File: src/rtl/cnn_cxy_pkg.sv
// Shared definitions for the conv-layer kernel scheduler and its weight fetcher.
package cnn_cxy_pkg;

    typedef enum logic [2:0] {
        ST_IDLE = 3'd0,
        ST_LOAD = 3'd1,
        ST_ARM  = 3'd2,
        ST_RUN  = 3'd3,
        ST_NEXT = 3'd4,
        ST_FIN  = 3'd5
    } state_t;

    localparam int WORDS_PER_KERNEL = 10;
    localparam int ARM_CYCLES       = 2;

endpackage

File: src/rtl/weight_fetch_cxy.sv
// Issues the ten weight-memory reads for one kernel and shifts the returned words
// into the core's weight/bias registers; done pulses on the tenth capture.
module weight_fetch_cxy
    import cnn_cxy_pkg::*;
#(
    parameter int DW      = 24,
    parameter int WADDR_W = 7
) (
    input  logic               clk,
    input  logic               rst,
    input  logic               go,
    input  logic               abort,
    input  logic [WADDR_W-1:0] base,
    input  logic [DW-1:0]      data,
    output logic               rd,
    output logic [WADDR_W-1:0] addr,
    output logic [9*DW-1:0]    cfg_w,
    output logic [DW-1:0]      cfg_b,
    output logic               done
);

    localparam int CNT_W = $clog2(WORDS_PER_KERNEL + 1);
    localparam logic [CNT_W-1:0] ISSUE_END = CNT_W'(WORDS_PER_KERNEL);
    localparam logic [CNT_W-1:0] LAST_WORD = CNT_W'(WORDS_PER_KERNEL - 1);

    logic [CNT_W-1:0]               issue_cnt;
    logic [CNT_W-1:0]               cap_cnt;
    logic                           cap_vld;
    logic [WORDS_PER_KERNEL*DW-1:0] words;

    always_ff @(posedge clk or posedge rst) begin
        if (rst) begin
            rd        <= 1'b0;
            addr      <= '0;
            issue_cnt <= '0;
        end else if (abort) begin
            rd        <= 1'b0;
            issue_cnt <= '0;
        end else if (go) begin
            rd        <= 1'b1;
            addr      <= base;
            issue_cnt <= CNT_W'(1);
        end else if (rd) begin
            if (issue_cnt == ISSUE_END) begin
                rd <= 1'b0;
            end else begin
                addr      <= addr + WADDR_W'(1);
                issue_cnt <= issue_cnt + CNT_W'(1);
            end
        end
    end

    // Words arrive in address order, so shifting in from the top leaves word 0
    // in the LSBs and the bias in the top slot after the tenth capture.
    always_ff @(posedge clk or posedge rst) begin
        if (rst) begin
            cap_vld <= 1'b0;
            cap_cnt <= '0;
            words   <= '0;
        end else if (abort) begin
            cap_vld <= 1'b0;
            cap_cnt <= '0;
        end else begin
            cap_vld <= rd;
            if (cap_vld) begin
                words   <= {data, words[WORDS_PER_KERNEL*DW-1:DW]};
                cap_cnt <= (cap_cnt == LAST_WORD) ? '0 : cap_cnt + CNT_W'(1);
            end
        end
    end

    assign done  = cap_vld && (cap_cnt == LAST_WORD);
    assign cfg_w = words[9*DW-1:0];
    assign cfg_b = words[WORDS_PER_KERNEL*DW-1:9*DW];

endmodule

File: src/rtl/conv_kernel_sched_cxy.sv
// Per-kernel sequencer for one 3x3 conv core: loads weights, arms the core,
// replays the input map and counts output pixels until the last one.
module conv_kernel_sched_cxy
    import cnn_cxy_pkg::*;
#(
    parameter int DW          = 24,
    parameter int P_WIDTH     = 64,
    parameter int P_HEIGHT    = 64,
    parameter int P_PIX_CNT_W = 12,
    parameter int N_KERNEL    = 8,
    parameter int KCNT_W      = 3,
    parameter int WADDR_W     = 7
) (
    input  logic                   CLK,
    input  logic                   RST,
    input  logic                   START,
    input  logic                   ABORT,
    output logic                   WMEM_RD,
    output logic [WADDR_W-1:0]     WMEM_ADDR,
    input  logic [DW-1:0]          WMEM_DATA,
    output logic [9*DW-1:0]        CFG_W,
    output logic [DW-1:0]          CFG_B,
    output logic                   CORE_RSTn,
    input  logic                   CORE_VALID,
    input  logic                   CORE_LAST_PIX,
    output logic                   SRC_START,
    output logic [KCNT_W-1:0]      KERNEL_IDX,
    output logic [P_PIX_CNT_W-1:0] PIX_CNT,
    output logic                   BUSY,
    output logic                   DONE,
    output logic                   ERR
);

    localparam logic [P_PIX_CNT_W-1:0] PIX_LAST  = P_PIX_CNT_W'(P_WIDTH * P_HEIGHT - 1);
    localparam logic [KCNT_W-1:0]      KIDX_LAST = KCNT_W'(N_KERNEL - 1);
    localparam logic [1:0]             ARM_LAST  = 2'(ARM_CYCLES - 1);
    localparam logic [1:0]             ARM_SRC   = 2'(ARM_CYCLES - 2);

    state_t               state;
    state_t               next_state;
    logic                 go;
    logic [WADDR_W-1:0]   base;
    logic                 fetch_done;
    logic [1:0]           arm_cnt;

    always_ff @(posedge CLK or posedge RST) begin
        if (RST) state <= ST_IDLE;
        else     state <= next_state;
    end

    // A fetch is launched from IDLE for kernel 0 and from NEXT for the following kernel.
    always_comb begin
        next_state = state;
        go         = 1'b0;
        base       = '0;
        case (state)
            ST_IDLE: if (START) begin
                next_state = ST_LOAD;
                go         = 1'b1;
            end
            ST_LOAD: if (fetch_done) next_state = ST_ARM;
            ST_ARM:  if (arm_cnt == ARM_LAST) next_state = ST_RUN;
            ST_RUN:  if (CORE_LAST_PIX) next_state = ST_NEXT;
            ST_NEXT: begin
                if (KERNEL_IDX == KIDX_LAST) begin
                    next_state = ST_FIN;
                end else begin
                    next_state = ST_LOAD;
                    go         = 1'b1;
                    base       = WADDR_W'(KERNEL_IDX + KCNT_W'(1)) * WADDR_W'(WORDS_PER_KERNEL);
                end
            end
            ST_FIN:  next_state = ST_IDLE;
            default: next_state = ST_IDLE;
        endcase
        if (ABORT) begin
            next_state = ST_IDLE;
            go         = 1'b0;
        end
    end

    // Control outputs are registered from the next state so they line up with it.
    always_ff @(posedge CLK or posedge RST) begin
        if (RST) begin
            BUSY      <= 1'b0;
            DONE      <= 1'b0;
            CORE_RSTn <= 1'b0;
            SRC_START <= 1'b0;
            arm_cnt   <= '0;
        end else begin
            BUSY      <= (next_state != ST_IDLE);
            DONE      <= (next_state == ST_FIN);
            CORE_RSTn <= (next_state == ST_ARM) || (next_state == ST_RUN);
            SRC_START <= (state == ST_ARM) && (next_state == ST_ARM) && (arm_cnt == ARM_SRC);
            arm_cnt   <= ((state == ST_ARM) && (next_state == ST_ARM)) ? arm_cnt + 2'd1 : 2'd0;
        end
    end

    always_ff @(posedge CLK or posedge RST) begin
        if (RST) begin
            KERNEL_IDX <= '0;
            PIX_CNT    <= '0;
            ERR        <= 1'b0;
        end else if (!ABORT) begin
            case (state)
                ST_IDLE: if (START) begin
                    KERNEL_IDX <= '0;
                    PIX_CNT    <= '0;
                    ERR        <= 1'b0;
                end
                ST_RUN: begin
                    if (CORE_VALID) PIX_CNT <= PIX_CNT + P_PIX_CNT_W'(1);
                    if (CORE_LAST_PIX && (!CORE_VALID || PIX_CNT != PIX_LAST)) ERR <= 1'b1;
                end
                ST_NEXT: begin
                    PIX_CNT <= '0;
                    if (KERNEL_IDX != KIDX_LAST) KERNEL_IDX <= KERNEL_IDX + KCNT_W'(1);
                end
                default: ;
            endcase
        end
    end

    weight_fetch_cxy #(
        .DW      (DW),
        .WADDR_W (WADDR_W)
    ) u_fetch (
        .clk   (CLK),
        .rst   (RST),
        .go    (go),
        .abort (ABORT),
        .base  (base),
        .data  (WMEM_DATA),
        .rd    (WMEM_RD),
        .addr  (WMEM_ADDR),
        .cfg_w (CFG_W),
        .cfg_b (CFG_B),
        .done  (fetch_done)
    );

endmodule

File: config.mk
export PLATFORM = ihp-sg13g2
export DESIGN_NAME = conv_kernel_sched_cxy
export DESIGN_NICKNAME = d
export VERILOG_FILES = /design/src/rtl/cnn_cxy_pkg.sv /design/src/rtl/weight_fetch_cxy.sv /design/src/rtl/conv_kernel_sched_cxy.sv
export SDC_FILE = /design/constraint.sdc
export NUM_CORES = 1
export LEC_CHECK = 0
export BUFFER_PORTS_ARGS = -buffer_cell sg13g2_buf_2
export CORE_UTILIZATION = 45
export DETAILED_ROUTE_END_ITERATION = 10
export PLACE_DENSITY = 0.74
export SETUP_SLACK_MARGIN = 0.5
export SKIP_LAST_GASP = 1
export SYNTH_ARGS = -nofsm -noshare
export SYNTH_HDL_FRONTEND = slang
export SYNTH_SLANG_ARGS = --single-unit
File: constraint.sdc
create_clock -name CLK -period 6.4 [get_ports CLK]
set_input_delay 0.64 -clock CLK [delete_from_list [all_inputs] [get_ports CLK]]
set_output_delay 0.64 -clock CLK [all_outputs]
set_load 0.02 [all_outputs]
* Word-level counts from Yosys, hierarchy flattened
Index checks and enable logic that the tools add are counted.
Cells by class: $add $sub $neg 7, $mul 1, eq/ne operators 19, muxes and demuxes 38, bitwise operators 1, reduce and logical (&&, ||, !) cells 22
Operators with widths (count):
- 12-bit one-hot mux with 3 select lines | 1
- 7-bit 2-to-1 mux | 5
- 4-bit 2-to-1 mux | 7
- 12-bit 2-to-1 mux | 2
- 3-bit 2-to-1 mux | 8
- 3-bit one-hot mux with 5 select lines | 1
- 12-bit by 1-bit adder with 12-bit output, second input constant | 1
- 3-bit by 2-bit == test with 1-bit output, second input constant | 4
- 12-bit != test, second input constant | 1
- 4-bit AND reduction | 3
- 1-bit 2-to-1 mux | 10
- 2-bit != test, second input constant | 5
- 3-bit == test, second input constant | 3
- 3-bit nonzero test | 3
- 4-bit by 1-bit adder with 4-bit output, second input constant | 2
- 4-bit == test, second input constant | 2
- 2-bit nonzero test | 4
- 7-bit by 1-bit adder with 7-bit output, second input constant | 1
- 4-bit by 3-bit multiplier with 6-bit output, second input constant | 1
- 3-bit != test, second input constant | 2
- 3-bit one-hot mux with 2 select lines | 1
- 3-bit by 1-bit adder with 4-bit output, second input constant | 1
- 1-bit logical AND | 4
- 1-bit one-hot mux with 2 select lines | 2
- other kinds (12) | 14
Storage, ports and cells: flip-flop bits (word level) 282

* Longest topological paths before layout
Gate-level depths: netlist of run 1.
depth after elaboration 8, depth in mapped cells 8, depth with buffers taken out 5

* Modules after synthesis
A second synthesis of run 1 with hierarchy kept.
Second synthesis, totals: cells, all modules 764, area total of the unflattened synthesis 20838.1 um^2
By module, submodules not included:
- weight_fetch_cxy | instances 1, cells each 605, area each 18303.6 um^2, sequential area each 12590.1 um^2
- conv_kernel_sched_cxy | instances 1, cells each 159, area each 2534.6 um^2, sequential area each 1175.7 um^2

* Least setup slack after synthesis of run 1
OpenSTA, ideal clock, no wires.
kind input to register, start input port ABORT, end register u_fetch.words[100], library setup time 122 ps, arrival time 1330 ps, required time 6278 ps, setup slack 4948 ps, stages on the path 6, path through buf_1 nor2b_1 buf_1 buf_2 buf_2 mux2_1
Between the ends: word-level cells in the longest chain between the ends 2
RTL lines:
- start, declared | line conv_kernel_sched_cxy.sv:17 | input logic ABORT,
- 1-bit inverter (no line)
- 2-bit AND reduction (no line)
- end signal, assigned | line weight_fetch_cxy.sv:66 | words <= {data, words[WORDS_PER_KERNEL*DW-1:DW]};
- end, declared | line weight_fetch_cxy.sv:29 | logic [WORDS_PER_KERNEL*DW-1:0] words;
Every way passes these cells. A chain may end at the register's enable or synchronous reset.

==> results of run 1 <==
==> final cells by class <==
cell class,instances,area (µm²),share of cell area
timing repair buffer,388,3350,0.132
sequential,281,13800,0.542
multi-input combinational,421,6100,0.240
inverter,15,81.6,0.00322
clock inverter,1,5.44,0.000214
clock buffer,50,2070,0.0816
==> per-stage QoR <==
stage,util,instances,hold slack (ns),setup WS [ns]
6_report,0.574,1156,0.279,4.19
4_1_cts,0.574,1156,0.281,4.19
3_5_place_dp,0.527,1105,0.274,3.87
3_3_place_gp,0.527,1105,0.266,3.97
2_1_floorplan,-,761,0.246,0.810
5_1_grt,0.574,1156,0.299,4.04
==> kinds of logic (layout without fill, tap and decap cells) <==
logic type,after synthesis,in the layout,synth area share
compound gates,60,60,0.0280
xor+xnor,10,10,0.00711
buf+inv,59,454,0.0275
flops,281,281,0.674
mux,241,241,0.214
simple gates,110,110,0.0495
==> cells in the mapped netlist, drive strengths merged <==
cell type / n
and4: 2
nor3: 6
nor4: 2
nand3: 8
nor2b: 10
o21ai: 30
a21oi: 23
xor2: 6
dfrbpq: 281
nor2: 23
and2: 6
a221oi: 1
xnor2: 4
a22oi: 3
or3: 6
inv: 15
nand4: 6
and3: 1
buf: 44
nand2: 16
a21o: 3
nand3b: 4
nand2b: 14
mux2: 241
or2: 6
==> cell usage in the layout, fill, tap and decap left out <==
cell type and n:
buf_2 297, dfrbpq_1 281, mux2_1 241, buf_1 91
buf_16 41, o21ai_1 30, nor2_1 22, a21oi_1 22
inv_1 16, nand2_1 15, nand2b_1 14, nor2b_1 10
buf_8 9, nand3_1 8, nor3_1 6, or3_1 6
or2_1 6, and2_1 6, nand4_1 6, xor2_1 6
nand3b_1 4, xnor2_1 4, a22oi_1 3, a21o_1 3
and4_1 2, nand2_2 1, nor2_2 1, a221oi_1 1
a21oi_2 1, nor4_1 1, nor4_2 1, and3_1 1
==> sequential cells by signal, summed over array words and instances (netlist names), 2 cells and up <==
name	flops
PIX_CNT	12
KERNEL_IDX	3
u_fetch.addr	7
state	3
arm_cnt	2
u_fetch.words	240
u_fetch.issue_cnt	4
u_fetch.cap_cnt	4
==> layer usage <==
| layer | GRT usage | vias up | share of wire |
|---|---|---|---|
| Metal1 | - | 3682 | - |
| Metal2 | 0.200 | 3216 | 0.52 |
| Metal3 | 0.137 | 98 | 0.45 |
| Metal4 | 0.00127 | 2 | 0.021 |
| Metal5 | 0 | - | 0.00060 |
==> worst reg2reg max path: stages, from the launching register on <==
cell	delay [ns]
dfrbpq_1	0.23
nor2b_1	0.33
buf_1	0.20
buf_1	0.20
buf_1	0.25
buf_1	0.27
buf_1	0.25
mux2_1	0.21
==> power by group <==
group	internal [µW]	switching [µW]
registers	2930	237
clock network	1030	504
logic	407	447
total	4370	1190
==> worst max path at each step <==
| stage | endpoint | slack (ns) | cells past startpoint |
|---|---|---|---|
| 2_1_floorplan | BUSY$_DFF_PP0_ | 0.81 | 1 |
| 3_3_place_gp | u_fetch.words[224]$_DFFE_PP0P_ | 3.97 | 8 |
| 3_5_place_dp | u_fetch.words[230]$_DFFE_PP0P_ | 3.87 | 9 |
| 4_1_cts | u_fetch.words[185]$_DFFE_PP0P_ | 4.19 | 9 |
| 5_1_grt | u_fetch.words[185]$_DFFE_PP0P_ | 4.04 | 9 |
| 6_report | u_fetch.words[231]$_DFFE_PP0P_ | 4.19 | 9 |
==> impl_metrics.toml, run 1 <==
[outcome]
status = "finished clean"

[setup_path]
criticalPathCategory = "in2async"
worstPathArrival_ns = 2.34
critical_path.n_buffers_inverters = 9
critPathTopFamily = "buffers and inverters"
crit-reg2reg-capture = "u_fetch.words[203]$_DFFE_PP0P_"
cp_max_fo = 8
crit_path_max_incr_delay_ns = 0.26
type_of_origin_of_the_critical_path = "input pin"
timing.critical_path.slowest_stage_cell = "buf_1"
regToRegStartpoint = "u_fetch.cap_vld$_DFF_PP0_"
ff2ff_setup_slack_ns = 4.35
cp_data_required_time_ns = 6.54
worst_setup_path_startpoint = "RST"
worstSetupEndpointType = "asynchronous set/reset pin"
path_cells = "buf_2 > inv_1 > buf_1 > buf_1 > buf_1 > buf_1 > buf_1 > buf_1 > buf_1"
r2r_cells = 7
critical-path-top-cell-by-count = "buf_1"

[clock_network]
cts_root_buffer = "buf_8"
cts_num_sinks = 281
ctsHoldBuffers = 0
tritoncts_clock_tree = "done"
cts_repair_resize_count = 0
cts_htree_levels = 3
clkLatencyLatePin_ns = 0.31
reg_clk_slew_reported_paths_ns = 0.03
ctsLongestPathBuffers = 3
post-cts-setup-buffer-count = 0
cts_made_buffers = 45

[global_route]
grt_max_degree = 9
grt.total_usage = 0.0829
first_global_vias = 7601
remaining_overflow_grt = 0
antenna_found_initial = 0
grt_first_pass_wirelength_um = 58500

[placed_design]
place.port_buffers = 297
detailed_place_hpwl_um = 31700
postPlaceCellArea_mm2 = 0.0233
gp_routability_congestion = 0.552

[min_path]
min_path_cells = 1
hold_end = "SRC_START$_DFF_PP0_"
hold_start = "arm_cnt[1]$_DFF_PP0_"
worst_hold_path_type = "reg2reg"

[die]
pin_count = 298
tap-cell-count = 0
dieHeight_um = 248
die_w_um = 248
rows = 55
core_area_mm2 = 0.0442
design.die.area_mm2 = 0.0615
floorplan.initialDensity = 0.462

[logic_synthesis]
synthesis.area_mm2 = 0.0204
share_of_the_synthesized_area_in_the_top_cell_type = 0.674
postSynthNetCount = 791
syn_inst = 761
ys_seq_area_frac = 0.674
post_synth_top_area_cell = "dfrbpq_1"
synth_cell_type_count = 32
leading_cell_types_by_total_area_after_synthesis = "dfrbpq_1, mux2_1, o21ai_1"
postSynthRegisterBits = 281
syn_avg_cell_area_um2 = 26.8
yosysWarningCount = 1

[cells_and_area]
nets = 1182
diodes = 0
fillerInstances = 2169
areaGrowthSynthToFinish_pct = 24.2
finalInstanceArea_mm2 = 0.0254
ratio_of_cells_with_drive_above_1_in_the_final_layout = 0.304

[flow_run]
max-cap-violations = 0

[route]
detail_route.first_pass.iterations = 4
wl_metal2_um = 20800
route.detailed.vias_per_inst = 6.05
detail_route.drc_violations = 0
drt-wirelength-per-cell_um = 34.4
route.metal4.wl_um = 848
postRouteAntennaNets = 0
vias = 6998
wl_metal3_um = 18100
route.final.wire_length_um = 39800
drtIter0Drc = 374

[timing]
max_fanout_violation_count = 0
total_negative_setup_slacks_ns = 0
timing.fmax_mhz = 453
final_hold_viol_count = 0
finalMaxSlewViolations = 0
slew_headroom = 0.869
clock-skew-final_ns = 0.0144
timing.final.setup_violations = 0
rsz0062_at_grt = "no"
finalCritPeriodShare = 0.345
max_slew.worst_pin.slew_ns = 0.328
finalCriticalPeriod_ns = 2.21

[power_and_ir_drop]
power.density_mw_per_mm2 = 219
vdd_drop_max_mv = 3.22
power.static_leakage_uw = 1.38
post-layout-total-power_uw = 5560
Power figures use the tool's default switching activity.
==> run 2: changes to the inputs <==
clock period = 2.05 ns   (was 6.4 ns; I/O delays follow)
==> impl_metrics.toml, run 2 (synthesized netlist as in run 1, its figures left out) <==
[timing]
max_fanout_violation_count = 0
holdWs_ns = 0.0977
timing.fmax_mhz = 735
timing.final.setup_violations = 0
clock-skew-final_ns = 0.00701
total_negative_setup_slacks_ns = 0
max_slew.worst_pin.slew_ns = 0.284
finalMaxSlewViolations = 0
finalCritPeriodShare = 0.664
rsz0062_at_grt = "no"
slew_headroom = 0.887
final_hold_viol_count = 0
finalCriticalPeriod_ns = 1.36

[cells_and_area]
diodes = 0
layout_top_registers = "u_fetch.words x240, PIX_CNT x12, u_fetch.addr x7"
largest_register_ffs = 240
nets = 1196
ratio_of_cells_with_drive_above_1_in_the_final_layout = 0.309
areaGrowthSynthToFinish_pct = 24.9
layout_commonest_cell = "buf_2"
regMostFlops = "u_fetch.words"
final_cell_mix = "buf_2, dfrbpq_1, mux2_1"

[die]
die_w_um = 248
rows = 55
core_area_mm2 = 0.0442
pin_count = 298
tap-cell-count = 0
dieHeight_um = 248
design.die.area_mm2 = 0.0615
floorplan.initialDensity = 0.462

[setup_path]
type_of_origin_of_the_critical_path = "register"
worstSetupEndpointType = "register"
timing.critical_path.slowest_stage_cell = "dfrbpq_1"
cp_data_required_time_ns = 2.22
crit_path_max_incr_delay_ns = 0.27
cp_max_fo = 8
criticalPathCategory = "reg2reg"
critPathTopFamily = "simple AND/OR/NAND/NOR gates"
path_cells = "nand3b_1 > nor2_1 > o21ai_1 > buf_1 > or3_1 > a21oi_1"
critical_path.n_buffers_inverters = 1
worstPathArrival_ns = 1.53

[clock_network]
cts_repair_resize_count = 0
post-cts-setup-buffer-count = 0
tritoncts_clock_tree = "done"
cts_htree_levels = 3
cts_made_buffers = 45
ctsLongestPathBuffers = 3
reg_clk_slew_reported_paths_ns = 0.03
cts_root_buffer = "buf_8"
cts_num_sinks = 281
ctsHoldBuffers = 0
clkLatencyLatePin_ns = 0.30

[global_route]
grt.total_usage = 0.0828
antenna_found_initial = 0
first_global_vias = 7664
remaining_overflow_grt = 0
grt_first_pass_wirelength_um = 58700
grt_max_degree = 9

[route]
detail_route.drc_violations = 0
route.detailed.vias_per_inst = 6.04
vias = 7072
wl_metal2_um = 20500
route.metal4.wl_um = 1050
drtIter0Drc = 379
detail_route.first_pass.iterations = 4
route.final.wire_length_um = 39400
drt-wirelength-per-cell_um = 33.6
postRouteAntennaNets = 0
wl_metal3_um = 17800

[power_and_ir_drop]
vdd_drop_max_mv = 9.08
power.static_leakage_uw = 1.37
power.density_mw_per_mm2 = 679

[placed_design]
place.port_buffers = 297
gp_routability_congestion = 0.555
detailed_place_hpwl_um = 31300

[flow_run]
max-cap-violations = 0

[min_path]
worst_hold_path_type = "in2reg"

[outcome]
status = "finished clean"
-- run 2: cell count changes in the layout (fill, tap and decap cells not counted) --
cell | before | now
buf_4 | 0 | 1
buf_1 | 91 | 96
inv_8 | 0 | 1
buf_2 | 297 | 305
inv_1 | 16 | 15
-- run 2: layer usage --
layer | vias to the layer above | global-route usage | part of all wire
Metal3 | 93 | 0.134 | 0.45
Metal4 | 0 | 0.00480 | 0.027
Metal5 | - | 0 | 0
Metal2 | 3252 | 0.199 | 0.52
Metal1 | 3727 | - | -
-- run 2: final cells by class --
type,instances,area [µm²]
sequential,281,13800
timing repair buffer,402,3480
clock buffer,50,2070
inverter,15,94.3
multi-input combinational,421,6100
fill,2158,18700
clock inverter,1,5.44
-- run 2: final timing paths --
| check | start | endpoint | slack (ns) | cells after the start |
|---|---|---|---|---|
| setup / recovery | state[1]$_DFF_PP0_ | PIX_CNT[7]$_DFFE_PP0P_ | 0.69 | 6 |
| hold / removal | WMEM_DATA[3] | u_fetch.words[219]$_DFFE_PP0P_ | 0.1 | 2 |
| min in group asynchronous | RST | u_fetch.cap_cnt[2]$_DFFE_PP0P_ | 0.26 | 3 |
| hold reg to reg | arm_cnt[1]$_DFF_PP0_ | SRC_START$_DFF_PP0_ | 0.27 | 1 |
| max in group asynchronous | RST | u_fetch.words[223]$_DFFE_PP0P_ | 1.23 | 5 |
| setup reg to reg | state[1]$_DFF_PP0_ | PIX_CNT[7]$_DFFE_PP0P_ | 0.69 | 6 |
-- run 2: metrics by stage --
step                cell area, µm²  cells   util  power [µW]  setup WS (ns)
finish                       25500   1170  0.577       17300          0.689
global route                 25500   1170  0.577       17900          0.551
CTS                          25500   1170  0.577       17500          0.702
detailed placement           23400   1119  0.530       12700          0.692
global placement             23400   1119  0.530       12700          0.710
floorplan                    20400    761      -       11200          0.934
-- run 2: power breakdown --
group	switching [µW]	internal [µW]	total [µW]
registers	703	9160	9860
logic	1410	1280	2690
clock network	1550	3220	4770
